File: src/rtl/multi_receive_switch.sv
// Per-channel T/R receive-switch controller: blank on GEN, re-arm DELAY after MA falls.
// Define RSW_INPUT_SYNC_EN to put a 2-FF synchronizer on GEN/MA (+2 cycles latency).
module multi_receive_switch #(
  parameter int          NCH     = 4,
  parameter int          CNT_W   = 16,
  parameter int          TIMEOUT = 20000,
  parameter logic        ON      = 1'b0,
  parameter logic        OFF     = 1'b1
) (
  input  logic             CLOCK_10M,
  input  logic             RST_N,
  input  logic             SW_EN,
  input  logic [7:0]       PROBE_MODE,
  input  logic [NCH-1:0]   GEN,
  input  logic [NCH-1:0]   MA,
  input  logic [CNT_W-1:0] DELAY,
  input  logic             FAULT_CLR,
  output logic [NCH-1:0]   RECEIVE_SW,
  output logic [NCH-1:0]   FAULT
);

  typedef enum logic [1:0] {
    S_IDLE,
    S_LISTEN,
    S_BLANK,
    S_RECOVER
  } state_t;

  localparam logic [CNT_W-1:0] TMO_LAST = CNT_W'(TIMEOUT - 1);
  localparam logic [CNT_W-1:0] CNT_ONE  = CNT_W'(1);

  logic [NCH-1:0] tr;
  logic           run;
  logic           fixed_on;

  assign run      = SW_EN && (PROBE_MODE == 8'd1);
  assign fixed_on = (PROBE_MODE == 8'd3) || (PROBE_MODE == 8'd4);

  for (genvar i = 0; i < NCH; i++) begin : g_ch
    state_t           st;
    logic [CNT_W-1:0] cnt;
    logic [CNT_W-1:0] dly;
    logic             tr_q;
    logic             flt_q;
    logic [1:0]       gen_sr;
    logic [1:0]       ma_sr;
    logic             gen_smp;
    logic             ma_smp;
    logic             gen_rise;
    logic             ma_fall;
    logic             tmo_hit;

`ifdef RSW_INPUT_SYNC_EN
    logic [1:0] gen_sy;
    logic [1:0] ma_sy;

    always_ff @(posedge CLOCK_10M) begin
      if (!RST_N) begin
        gen_sy <= '0;
        ma_sy  <= '0;
      end else begin
        gen_sy <= {gen_sy[0], GEN[i]};
        ma_sy  <= {ma_sy[0], MA[i]};
      end
    end

    assign gen_smp = gen_sy[1];
    assign ma_smp  = ma_sy[1];
`else
    assign gen_smp = GEN[i];
    assign ma_smp  = MA[i];
`endif

    assign gen_rise = (gen_sr == 2'b01);
    assign ma_fall  = (ma_sr == 2'b10);

    // Timeout only counts when no higher-priority event is pending
    assign tmo_hit = run && (st == S_BLANK) && !gen_rise
                  && !ma_fall && (cnt == TMO_LAST);

    always_ff @(posedge CLOCK_10M) begin
      if (!RST_N) begin
        st     <= S_IDLE;
        cnt    <= '0;
        dly    <= '0;
        tr_q   <= OFF;
        flt_q  <= 1'b0;
        gen_sr <= '0;
        ma_sr  <= '0;
      end else begin
        gen_sr <= {gen_sr[0], gen_smp};
        ma_sr  <= {ma_sr[0], ma_smp};

        if (tmo_hit)
          flt_q <= 1'b1;
        else if (FAULT_CLR)
          flt_q <= 1'b0;

        if (!run) begin
          st   <= S_IDLE;
          cnt  <= '0;
          tr_q <= (SW_EN && fixed_on) ? ON : OFF;
        end else begin
          unique case (st)
            S_IDLE: begin
              st   <= S_RECOVER;
              tr_q <= OFF;
              cnt  <= '0;
              dly  <= DELAY;
            end
            S_LISTEN: begin
              if (gen_rise) begin
                st   <= S_BLANK;
                tr_q <= OFF;
                cnt  <= '0;
              end else begin
                tr_q <= ON;
              end
            end
            S_BLANK: begin
              tr_q <= OFF;
              if (gen_rise) begin
                cnt <= '0;
              end else if (ma_fall || tmo_hit) begin
                st  <= S_RECOVER;
                cnt <= '0;
                dly <= DELAY;
              end else begin
                cnt <= cnt + CNT_ONE;
              end
            end
            S_RECOVER: begin
              if (gen_rise) begin
                st   <= S_BLANK;
                tr_q <= OFF;
                cnt  <= '0;
              end else if (cnt == dly) begin
                st   <= S_LISTEN;
                tr_q <= ON;
              end else begin
                tr_q <= OFF;
                cnt  <= cnt + CNT_ONE;
              end
            end
            default: begin
              st   <= S_IDLE;
              tr_q <= OFF;
              cnt  <= '0;
            end
          endcase
        end
      end
    end

    assign tr[i]    = tr_q;
    assign FAULT[i] = flt_q;
  end

  assign RECEIVE_SW = SW_EN ? tr : {NCH{OFF}};

endmodule
File: config.mk
export PLATFORM = ihp-sg13g2
export DESIGN_NAME = multi_receive_switch
export DESIGN_NICKNAME = d
export VERILOG_FILES = /design/src/rtl/multi_receive_switch.sv
export SDC_FILE = /design/constraint.sdc
export NUM_CORES = 1
export LEC_CHECK = 0
export ABC_AREA = 1
export BUFFER_PORTS_ARGS = -buffer_cell sg13g2_buf_2
export CAP_MARGIN = 20
export CORE_MARGIN = 20
export CORE_UTILIZATION = 40
export CTS_CLUSTER_SIZE = 7
export DETAILED_ROUTE_END_ITERATION = 8
export PLACE_DENSITY = 0.66
export SLEW_MARGIN = 20
export SYNTH_ARGS = -nofsm -noshare
export SYNTH_HDL_FRONTEND = slang
export SYNTH_SLANG_ARGS = --single-unit
File: constraint.sdc
create_clock -name CLOCK_10M -period 2.6 [get_ports CLOCK_10M]
set_input_delay 0.13 -clock CLOCK_10M [delete_from_list [all_inputs] [get_ports CLOCK_10M]]
set_output_delay 0.13 -clock CLOCK_10M [all_outputs]
set_load 0.05 [all_outputs]
==> results.txt, run 1 <==
The tool flagged a number of max-cap violations equal to 0. The logs give 0.4122 for the effective utilization at floorplan and 0 for the number of pins with negative max-slew slack in the final report. Once detail routing completed, the nets flagged for antenna violations numbered 0. STA puts the critical path data arrival time at 2.17 ns. The logs give 1 for the count of yosys warnings during synthesis and 5 for the number of levels in the clock H-tree. The total power per unit cell area is 345.2 nW/µm². The later pin in the worst-skew pair is clocked with a latency of 0.38 ns. The register clock-pin slew on the reported worst setup and hold paths works out to 0.03 ns. Summing every instance area after synthesis gives 14550 µm². The leakage power total is 1186 nW.

Counting tap cells, the placed design contains a total of 1108 instances. Compared with the post-synthesis result, the final layout area differs by 21.21%. The run finished, with violations left.

The congestion estimate from routability-driven global placement came to 0.5100. The transition time at the pin with the least slew margin came out at 0.3126 ns. Max-fanout violation count: 1. Post-detailed-route wirelength per cell: 23.11 µm. The core region is 35300 µm².

The logs give 0 for the initial antenna violation count and 0 for the number of setup violations in the final report. The logs give 53230 µm² for the area of the die and 49 for the row count. The via total after detailed routing is 6367. The startpoint identified for the worst hold timing path is DELAY[15]. The class of the most critical hold timing path was in -> reg.

Measured along the y axis, the die boundary spans 230.7 µm. Total of buffers placed on input and output ports: 43. Derived from the worst setup path, the maximum achievable clock frequency is 518.0 MHz. The peak supply drop was 0.003903 V; the final-layout setup total negative slack was 0 ns. STA puts the critical path data required time at 2.84 ns.

In the layout the commonest cells are 160 x sg13g2_dfrbpq_1, 160 x sg13g2_tiehi, 125 x sg13g2_inv_1. The run gives 4 as the number of detailed-route iterations in the first pass. The final critical-path required period works out to 1.930 ns. The tools report the remaining design rule violation count as 0. For this block, the routed nets add up to 26.97 mm of wire.

Global routing finished with a remaining overflow of 0. After synthesis, the netlist uses 31 different library cells. In this run the critical register-to-register path is launched from g_ch[0].cnt[0]$_SDFFE_PN0P_.

Number of placed I/O pins: 44. The logs give 17640 µm² for the summed area of non-filler cells in the final layout and 160 for the total number of clock tree sinks. The tools report the number of clock buffers inserted by TritonCTS as 49.

Entering global routing, the biggest net connects 17 pins. Worst setup path category: reg -> reg. The combined global-route utilization of all metal layers came out at 0.06769. The synthesized design contains 160 register bits.

OpenSTA, run right after detailed placement, puts the worst setup slack at 0.5782 ns. The number of DRC markers in iteration 0 was 209. After the last flow step, the layout net total stands at 1205. The width of the chip came out at 230.7 µm. Once placement finished, the instance area stood at 15970 µm². The first global-routing pass estimated 41.88 mm of wire. The per-cell via count in the routed design came out at 5.456. During tapcell insertion the tool placed 0 well taps. Setup repair after global routing left no endpoint under its margin. The average instance area after synthesis came out at 16.22 µm². 0 antenna diodes ended up in the layout.

After technology mapping, the gate count stands at 897. The hold violation total from the final report was 0; the fill cell total of the finished layout was 2041. The end-of-flow core utilization was 0.4997; the fraction of final layout cells sized beyond drive strength 1 was 0.1191. Worst relative slew slack: 0.8753. STA classifies the critical path startpoint as a flop.

Buffer count from post-CTS setup fixing: 0. The number of cell instances on the worst register-to-register path was 14; the worst path setup slack after routing was 0.6696 ns. The clock passes through at most 3 buffers. Capturing element type of the critical path: a flop.

Clock tree root buffer cell: sg13g2_buf_8. The worst hold path passes through 3 cells. TritonCTS built the clock tree. Final setup skew: 0.01188 ns.

The final reports fail on max-fanout violations. Final worst-path cycle share: 0.7425. The run gives 0.5387 as the proportion of synthesized chip area in sequential cells. The most critical setup path has its startpoint at g_ch[0].cnt[0]$_SDFFE_PN0P_.

The tools report the via count of the first global-routing pass as 6463. The maximum net fanout on the critical path was 7; the worst hold slack was 0.04334 ns. The count of non-filler cells in the finished layout is 1167, and the half-perimeter wire length after placement is 20.53 mm. After layout, the design draws a total of 6.088 mW.
==> flip-flops by register name, summed over array words and instances, names as in the netlist <==
name and flops:
g_ch.cnt 64, g_ch.dly 64, g_ch.flt_q 4, g_ch.gen_sr 8, g_ch.ma_sr 8, g_ch.st 8
g_ch.tr_q 4
==> critical path, stage by stage, from the launching register on <==
cell             delay, ns
sg13g2_dfrbpq_1       0.24
sg13g2_nand2_1        0.09
sg13g2_inv_2          0.05
sg13g2_nand2_2        0.06
sg13g2_nor3_2         0.15
sg13g2_inv_1          0.09
sg13g2_nor2_2         0.06
sg13g2_nand4_1        0.20
sg13g2_nand2_2        0.08
sg13g2_nand2_2        0.06
sg13g2_nor3_2         0.13
sg13g2_buf_1          0.20
sg13g2_buf_1          0.20
sg13g2_o21ai_1        0.12
sg13g2_a21oi_2        0.07
==> synthesized netlist by cell type, drive strengths merged <==
cell,number,area share
nor2,71,0.037
nand2b,14,0.0087
nand3,14,0.0087
buf,32,0.029
nand2,116,0.060
a21oi,113,0.076
inv,131,0.050
a22oi,4,0.0030
nand4,23,0.017
a221oi,9,0.0090
nor3,46,0.033
o21ai,72,0.045
and2,5,0.0031
nand3b,1,0.00087
nor2b,8,0.0050
and3,3,0.0026
xor2,17,0.017
dfrbpq,160,0.54
tiehi,1,0.00050
xnor2,44,0.044
nor4,13,0.011
==> report_power, final <==
group          internal, mW  switching (mW)
Sequential             3.34         0.00374
Clock                  1.82           0.808
Combinational        0.0333          0.0785
Total                  5.20           0.890
==> per-layer routing <==
| layer | wire [µm] | global-route usage | vias to the layer above |
|---|---|---|---|
| Metal1 | - | - | 3458 |
| Metal2 | 14500 | 0.1681 | 2822 |
| Metal3 | 12050 | 0.1090 | 87 |
| Metal4 | 420 | 0 | 0 |
| Metal5 | 0 | 0 | - |
==> cell families after synthesis <==
family,Yosys count,share of synthesized area
buffers and inverters,163,0.07931
xor gates and xnor gates,61,0.06086
DFF,160,0.5387
AOI/OAI and AO/OA,198,0.1329
other,1,0.0004988
and+or+nand+nor,314,0.1877
==> cell type report <==
type,count,area (µm²),area share
Timing Repair Buffer,94,851.0,0.04825
Clock buffer,49,1504,0.08529
Sequential cell,160,7838,0.4444
Tie cell,160,1161,0.06584
Inverter,131,731.2,0.04146
Multi-Input combinational cell,573,5550,0.3147
==> worst paths after layout <==
check,endpoint,slack [ns]
worst min register to register,g_ch[2].gen_sr[1]$_SDFF_PN0_,0.26
worst max register to register,g_ch[0].dly[6]$_SDFFE_PN0P_,0.67
worst min-delay path,g_ch[0].dly[15]$_SDFFE_PN0P_,0.04
worst max-delay path,g_ch[0].dly[6]$_SDFFE_PN0P_,0.67
==> what timing repair did <==
action | CTS | global route
hold endpoints to repair | 9 | 0
endpoints found under the setup margin | 0 | 0
resized for setup | 0 | 0
hold buffers | 10 | 0
No activity file was read; power rests on OpenSTA's default activity.
==> run 2: changes to the inputs <==
==> constraint.sdc (replaced) <==
create_clock -name CLOCK_10M -period 1.8 [get_ports CLOCK_10M]
set_input_delay 0.09 -clock CLOCK_10M [delete_from_list [all_inputs] [get_ports CLOCK_10M]]
set_output_delay 0.09 -clock CLOCK_10M [all_outputs]
set_load 0.05 [all_outputs]
==> run 2 against run 1 <==
Net effect:
- the run still ends with max-fanout violations unresolved
- final area increased by 1.3%
- utilization increased by 0.67 points
- final cell count increased by 1.6%
- first-iteration DRC count increased by 19%
- hold slack got worse by 0.034 ns
- sequential power increased by 45%
- clock power increased by 45%
- die area unchanged
- clock-buffer cell count unchanged
- via count decreased by 0.14%
- register-to-register slack got worse by 0.50 ns
- global-route usage decreased by 0.077 points
==> results.txt, run 2 (synthesized netlist as in run 1, its figures left out) <==
The half-perimeter wire length after placement is 20.48 mm (-0.24%), and the total of buffers placed on input and output ports is 43 (unchanged). The logs give 11.86 mm (-1.6%) for the Metal3 wirelength from detailed routing and 41.49 mm (-0.95%) for the global-route wire length before repair. The run gives 0 (unchanged) as the max-cap violation count. The area of the die was 53230 µm² (unchanged); the final wirelength was 26.42 mm (-2.0%). The worst register-to-register path begins at g_ch[0].cnt[0]$_SDFFE_PN0P_. Chip height: 230.7 µm (unchanged). The run gives 17 (unchanged) as the pin count of the biggest net entering global routing. The worst path setup slack after routing is 0.1743 ns (-0.4953 ns), and the core footprint is 35300 µm² (unchanged). Setup repair after global routing left no endpoint under its margin.

The total number of clock tree sinks is 160 (unchanged), and the final worst-path cycle share is 0.9032 (+0.1607). Peak supply drop: 0.007869 V (+100%). The critical path is of the reg -> reg type. The number of nets with antenna violations after detailed routing was 0 (unchanged); the internal power contribution was 7.514 mW (+45%). The combined global-route utilization of all metal layers was 0.06692 (-0.0007686); the part of the total power dissipated in the clock network was 0.432 (about the same). The maximum net fanout on the critical path works out to 8 (+1). The switching share of power was 0.1467 (+0.0004224); the width of the chip was 230.7 µm (unchanged). The number of detailed-route iterations in the first pass is 4 (unchanged), and the fraction of final layout cells sized beyond drive strength 1 is 0.1248 (+0.005680). The total power per unit cell area is 492.7 nW/µm² (+43%), and the initial antenna violation count is 0 (unchanged).

The register clock-pin slew on the reported worst setup and hold paths is 0.03 ns (about the same). The tools report the worst hold slack as 0.009623 ns (-0.03372 ns). The tools report the number of setup violations in the final report as 0 (unchanged). The sum of Metal4 wire segment lengths after detailed routing came out at 433 µm (+3.1%).

Leakage power total: 1177 nW (-0.82%). The number of clock buffers inserted by TritonCTS was 49 (unchanged); the buffer depth of the longest clock path was 3 (unchanged). The transition time at the pin with the least slew margin was 0.3049 ns (-0.007687 ns). The capturing element type of the critical path is a flop. The number of levels in the clock H-tree is 5 (unchanged).

The via total after detailed routing came out at 6358 (-0.14%). The number of nets in the layout came out at 1224 (+1.6%). The worst path arrival time came out at 1.87 ns (-0.30 ns). The run gives 0 (unchanged) as the antenna cell count. The number of placed I/O pins is 44 (unchanged). TritonCTS built the clock tree. The critical path goes through nand2_1 > inv_2 > nand2_2 > nor3_2 > inv_1 > nor2_2 > nand4_1 > nand2_2 > nand2_2 > nor3_2 > buf_2 > buf_2 > o21ai_1 > a21oi_2.

The row count came out at 49 (unchanged). The tools report the startpoint kind of the worst setup timing path as a flop. The logs give 0.07479 ns (-0.5035 ns) for the worst slack after detailed placement and 248 (+19%) for the number of DRC markers in iteration 0.

The tools report the effective utilization at floorplan as 0.4122 (unchanged). The worst relative slew slack is 0.8784 (+0.003066), and the remaining design rule violation count is 0 (unchanged). The clock tree root buffer cell was sg13g2_buf_8.

Final critical-path required period: 1.626 ns (-0.3047 ns). The largest incremental delay on the critical path works out to 0.23 ns (about the same). The cell type of the slowest stage on the worst timing path was sg13g2_dfrbpq_1. The logs give 14.12 mm (-2.6%) for the wire length on Metal2 and 1 (unchanged) for the max-fanout violation count. The worst hold path belongs to the class in -> reg. For the part of the power in registers, the log shows 0.548 (about the same). The clock latency on the worst-skew pair is 0.37 ns (about the same).

The final reports fail on max-fanout violations. For the final estimated routing congestion in global placement, the log shows 0.5071 (-0.57%). The run gives 0.019 (about the same) as the fraction of power consumed by combinational cells. The run gives 0 (unchanged) as the hold violation total from the final report. The slack of the worst reg-to-reg path is 0.17 ns (-0.50 ns). End-of-flow core utilization: 0.5064 (+0.006734).

The run finished, with violations left. The startpoint identified for the worst hold timing path is DELAY[9]. Tracing the worst setup path back leads to its startpoint at g_ch[0].cnt[0]$_SDFFE_PN0P_.

The number of well taps was 0 (unchanged); the area growth from synthesis to layout was 22.85%. The number of pins with negative max-slew slack in the final report is 0 (unchanged), and the global route total overflow is 0 (unchanged). The via count of the first global-routing pass is 6443 (-0.31%). The cell that appears most often on the critical path is sg13g2_nand2_2. The net switching power was 1.292 mW (+45%); the final setup skew was 0.004406 ns (-0.007478 ns).

Final-layout setup total negative slack: 0 ns (unchanged). The tools report the required time at the worst-slack endpoint as 2.05 ns (-0.79 ns). The maximum frequency from static timing analysis was 615.1 MHz (+19%); the per-cell via count in the routed design was 5.361 (-1.7%).

In the layout the commonest cells are 160 x sg13g2_dfrbpq_1, 160 x sg13g2_tiehi, 125 x sg13g2_inv_1. The largest registers in the layout are g_ch.cnt: 64 flops, g_ch.dly: 64 flops. Post-detailed-route wirelength per cell: 22.28 µm (-3.6%).
run 2: metal layers:
layer / part of all wire / track usage
Metal5: 0.00038 / 0
Metal4: 0.016 / 0
Metal3: 0.45 / 0.1101
Metal2: 0.53 / 0.1632
run 2: worst paths after layout:
kind	to	cells after the start
worst max register to register	g_ch[0].dly[12]$_SDFFE_PN0P_	14
worst max-delay path	g_ch[0].dly[12]$_SDFFE_PN0P_	14
worst min-delay path	g_ch[0].dly[9]$_SDFFE_PN0P_	3
worst min register to register	g_ch[2].gen_sr[1]$_SDFF_PN0_	2
run 2: power groups by stage:
stage / combinational (mW) / clock (mW) / sequential [mW]
after floorplan: 0.0842 / 0 / 4.87
after global placement: 0.141 / 0 / 4.87
after detailed placement: 0.142 / 0 / 4.87
after CTS: 0.165 / 3.85 / 4.83
after global routing: 0.192 / 4.03 / 4.83
final: 0.169 / 3.81 / 4.83
run 2: layout make-up:
cell class                      count  area [µm²]
Sequential cell                   160        7838
Clock buffer                       49        1504
Fill cell                        2020       17420
Inverter                          131       731.2
Timing Repair Buffer              113        1089
Tie cell                          160        1161
Multi-Input combinational cell    573        5550
run 2: metrics by stage:
stage | power [mW] | std cells | cell area [µm²]
after floorplan | 4.952 | 1056 | 15700
after global placement | 5.010 | 1119 | 16080
after detailed placement | 5.011 | 1119 | 16080
after CTS | 8.846 | 1185 | 17860
after global routing | 9.047 | 1186 | 17870
final | 8.807 | 1186 | 17870
run 2: critical path: cells and delay by family, from the launching register on:
family          cells  cell delay (ns)
flops               1             0.23
compound gates      2             0.16
simple gates        8             0.69
buf+inv             4             0.40
run 2: what timing repair did:
action,in CTS,in global routing
hold endpoints to repair,19,0
gates resized for setup,0,1
hold buffers,17,0
setup buffers,0,1
endpoints found under the setup margin,0,7
==> run 3: changes to the inputs <==
--- a/config.mk
+++ b/config.mk
@@ -9,10 +9,10 @@
 export BUFFER_PORTS_ARGS = -buffer_cell sg13g2_buf_2
 export CAP_MARGIN = 20
 export CORE_MARGIN = 20
-export CORE_UTILIZATION = 40
-export CTS_CLUSTER_SIZE = 7
+export CORE_UTILIZATION = 49
+export CTS_CLUSTER_SIZE = 5
 export DETAILED_ROUTE_END_ITERATION = 8
-export PLACE_DENSITY = 0.66
+export PLACE_DENSITY = 0.76
 export SLEW_MARGIN = 20
 export SYNTH_ARGS = -nofsm -noshare
 export SYNTH_HDL_FRONTEND = slang
==> constraint.sdc (replaced) <==
create_clock -name CLOCK_10M -period 1.8 [get_ports CLOCK_10M]
set_input_delay 0.09 -clock CLOCK_10M [delete_from_list [all_inputs] [get_ports CLOCK_10M]]
set_output_delay 0.09 -clock CLOCK_10M [all_outputs]
set_load 0.005 [all_outputs]
==> run 3 against run 2 <==
Net effect:
- the flow still finishes with violations (max-fanout violations)
- sequential share of layout area shrank 0.54 points
- critical path depth shrank 2
- non-clock buffer count grew 15
- highest routed layer unchanged
==> results.txt, run 3 (synthesized netlist as in run 1, its figures left out) <==
The total of buffers placed on input and output ports works out to 43 (unchanged). The final wirelength was 27.14 mm (+2.7%). The row count came out at 44 (-10%).

The number of nets with antenna violations after detailed routing came out at 0 (unchanged). The global route total overflow came out at 0 (unchanged). Number of setup violations in the final report: 0 (unchanged).

STA classifies the critical path endpoint as a flop. The area growth from synthesis to layout is 24.38%. Class of the most critical hold timing path: in -> reg.

Routed signal wires occupy layers up through Metal5. The tools report the global-route wire length before repair as 42.70 mm (+2.9%). The tools report the initial antenna violation count as 0 (unchanged). Setup repair after global routing left no endpoint under its margin. The final worst-path cycle share works out to 0.8993 (-0.003873). Transition time at the pin with the least slew margin: 0.2942 ns (-0.01071 ns).

The via total after detailed routing is 6579 (+3.5%), and the remaining design rule violation count is 0 (unchanged). The worst path arrival time was 1.86 ns (about the same). The run finished, with violations left. The cell type of the slowest stage on the worst timing path was sg13g2_dlygate4sd3_1. For the worst hold slack, the log shows 0.02958 ns (+0.01996 ns).

The area of the die was 45080 µm² (-15%); the final estimated routing congestion in global placement was 0.5139 (+1.3%). The final critical-path required period was 1.619 ns (-0.006972 ns); the clock latency on the worst-skew pair was 0.37 ns (about the same). The total power per unit cell area was 487.6 nW/µm² (-1.0%).

The register clock-pin slew on the reported worst setup and hold paths is 0.02 ns (about the same). The total number of clock tree sinks was 160 (unchanged); the combined global-route utilization of all metal layers was 0.08208 (+0.01516). The max-fanout violation count was 1 (unchanged); the buffers plus inverters on the worst setup path was 4 (unchanged). The tools report the number of placed I/O pins as 44 (unchanged).

The largest registers in the layout are g_ch.cnt: 64 flops, g_ch.dly: 64 flops. The run gives 14.39 mm (+1.9%) as the wire length on Metal2. For the via count of the first global-routing pass, the log shows 6614 (+2.7%). The per-cell via count in the routed design works out to 5.478 (+2.2%). The run gives 1239 (+1.2%) as the number of nets in the layout.

TritonCTS built the clock tree. The number of detailed-route iterations in the first pass is 7 (+3), and the peak supply drop is 0.02042 V (+160%). For the maximum frequency from static timing analysis, the log shows 617.8 MHz (+0.43%).

The antenna cell count was 0 (unchanged); the max-cap violation count was 0 (unchanged). The width of the chip is 212.3 µm (-8.0%). The logs give 5 (unchanged) for the number of levels in the clock H-tree and 0.5091 (+0.09685) for the effective utilization at floorplan. STA classifies the critical path startpoint as an input pin.

The largest incremental delay on the critical path was 0.36 ns (+0.13 ns). The required time at the worst-slack endpoint came out at 2.04 ns (about the same). The final setup skew is 0.007819 ns (+0.003413 ns). The Metal3 wirelength from detailed routing came out at 11.88 mm (+0.20%). The post-detailed-route wirelength per cell works out to 22.60 µm (+1.4%).

Leakage power total: 760.1 nW (-35%). The critical path goes through dlygate4sd3_1 > buf_2 > nor4_2 > nand2_2 > inv_4 > nand4_1 > nand2_1 > nand2_2 > nor3_2 > buf_2 > o21ai_1 > a21oi_1. Number of well taps: 0 (unchanged). The logs give 0.8827 (+0.004270) for the worst relative slew slack and 0 (unchanged) for the hold violation total from the final report.

Chip height: 212.3 µm (-8.0%). The final reports fail on max-fanout violations. The number of DRC markers in iteration 0 was 336 (+35%). The tools report the number of clock buffers inserted by TritonCTS as 49 (unchanged). The tools report the half-perimeter wire length after placement as 20.46 mm (about the same). The critical path's top delay family is simple AND/OR/NAND/NOR gates. The core footprint is 28580 µm² (-19%). The worst setup path category was in -> reg. The sum of Metal4 wire segment lengths after detailed routing is 868 µm (+100%).

The buffer depth of the longest clock path came out at 3 (unchanged). In the layout the commonest cells are 160 x sg13g2_dfrbpq_1, 160 x sg13g2_tiehi, 125 x sg13g2_inv_1. The slack of the worst reg-to-reg path was 0.18 ns (about the same); the pin count of the biggest net entering global routing was 17 (unchanged).

Number of pins with negative max-slew slack in the final report: 0 (unchanged). Final-layout setup total negative slack: 0 ns (unchanged). The maximum net fanout on the critical path was 8 (unchanged); the fraction of final layout cells sized beyond drive strength 1 was 0.1299 (+0.005103). In this run the clock root is driven by a sg13g2_buf_8.
-- run 3: cell types whose count changed in the layout (fill, tap and decap cells not counted) --
cell / before / now
sg13g2_dlygate4sd3_1: 17 / 26
sg13g2_buf_2: 50 / 57
sg13g2_nor4_2: 2 / 3
sg13g2_buf_4: 1 / 0
sg13g2_buf_1: 44 / 43
sg13g2_nor4_1: 11 / 10
sg13g2_buf_8: 34 / 35
-- run 3: final timing paths --
kind              cells after the start                         start                      endpoint
setup / recovery                     12                 PROBE_MODE[5]   g_ch[1].dly[5]$_SDFFE_PN0P_
hold / removal                        3                     DELAY[12]  g_ch[0].dly[12]$_SDFFE_PN0P_
setup reg to reg                     13   g_ch[0].cnt[0]$_SDFFE_PN0P_  g_ch[0].cnt[14]$_SDFFE_PN0P_
hold reg to reg                       2  g_ch[1].gen_sr[0]$_SDFF_PN0_  g_ch[1].gen_sr[1]$_SDFF_PN0_
-- run 3: timing repair --
action	in CTS	in global routing
resized for setup	0	4
endpoints found under the hold margin	35	0
setup endpoints to repair	0	26
setup buffers	0	6
hold buffers	26	0
-- run 3: power breakdown --
group,switching (mW),total [mW],internal (mW)
clock,1.18,3.81,2.63
combinational,0.115,0.181,0.0662
sequential,0.00551,4.83,4.82
-- run 3: layer usage --
| metal | vias up | global-route usage |
|---|---|---|
| Metal5 | - | 0 |
| Metal4 | 2 | 0.001673 |
| Metal3 | 131 | 0.1301 |
| Metal2 | 2912 | 0.2050 |
| Metal1 | 3534 | - |
-- run 3: cell type report --
class                   instances  area, µm²
multi-input cells             573       5561
flip-flops and latches        160       7838
fillers                      1433      10480
inverters                     131      731.2
repair buffers                128       1301
tie cells                     160       1161
clock buffers                  49       1504
-- run 3: worst register-to-register path: stages, from the launching register on --
cell and delay [ns]:
sg13g2_dfrbpq_1 0.22, sg13g2_nand2_1 0.08, sg13g2_inv_2 0.05, sg13g2_nand2_2 0.06
sg13g2_nor3_2 0.09, sg13g2_buf_1 0.13, sg13g2_nand3_1 0.12, sg13g2_nor2_2 0.10
sg13g2_nand2_2 0.10, sg13g2_nor3_2 0.13, sg13g2_nand2_2 0.10, sg13g2_nor2_1 0.10
sg13g2_nand2_1 0.07, sg13g2_a221oi_1 0.12
-- run 3: through the flow --
stage / setup slack [ns] / instance area, µm² / power, mW / util / instances
after CTS: 0.07102 / 18040 / 8.849 / 0.6310 / 1195
after global placement: 0.02164 / 16100 / 5.007 / 0.5633 / 1119
after floorplan: 0.3749 / 15700 / 4.951 / - / 1056
after detailed placement: -0.03442 / 16110 / 5.008 / 0.5635 / 1120
final: 0.1813 / 18100 / 8.824 / 0.6332 / 1201
after global routing: 0.02084 / 18100 / 9.042 / 0.6332 / 1201
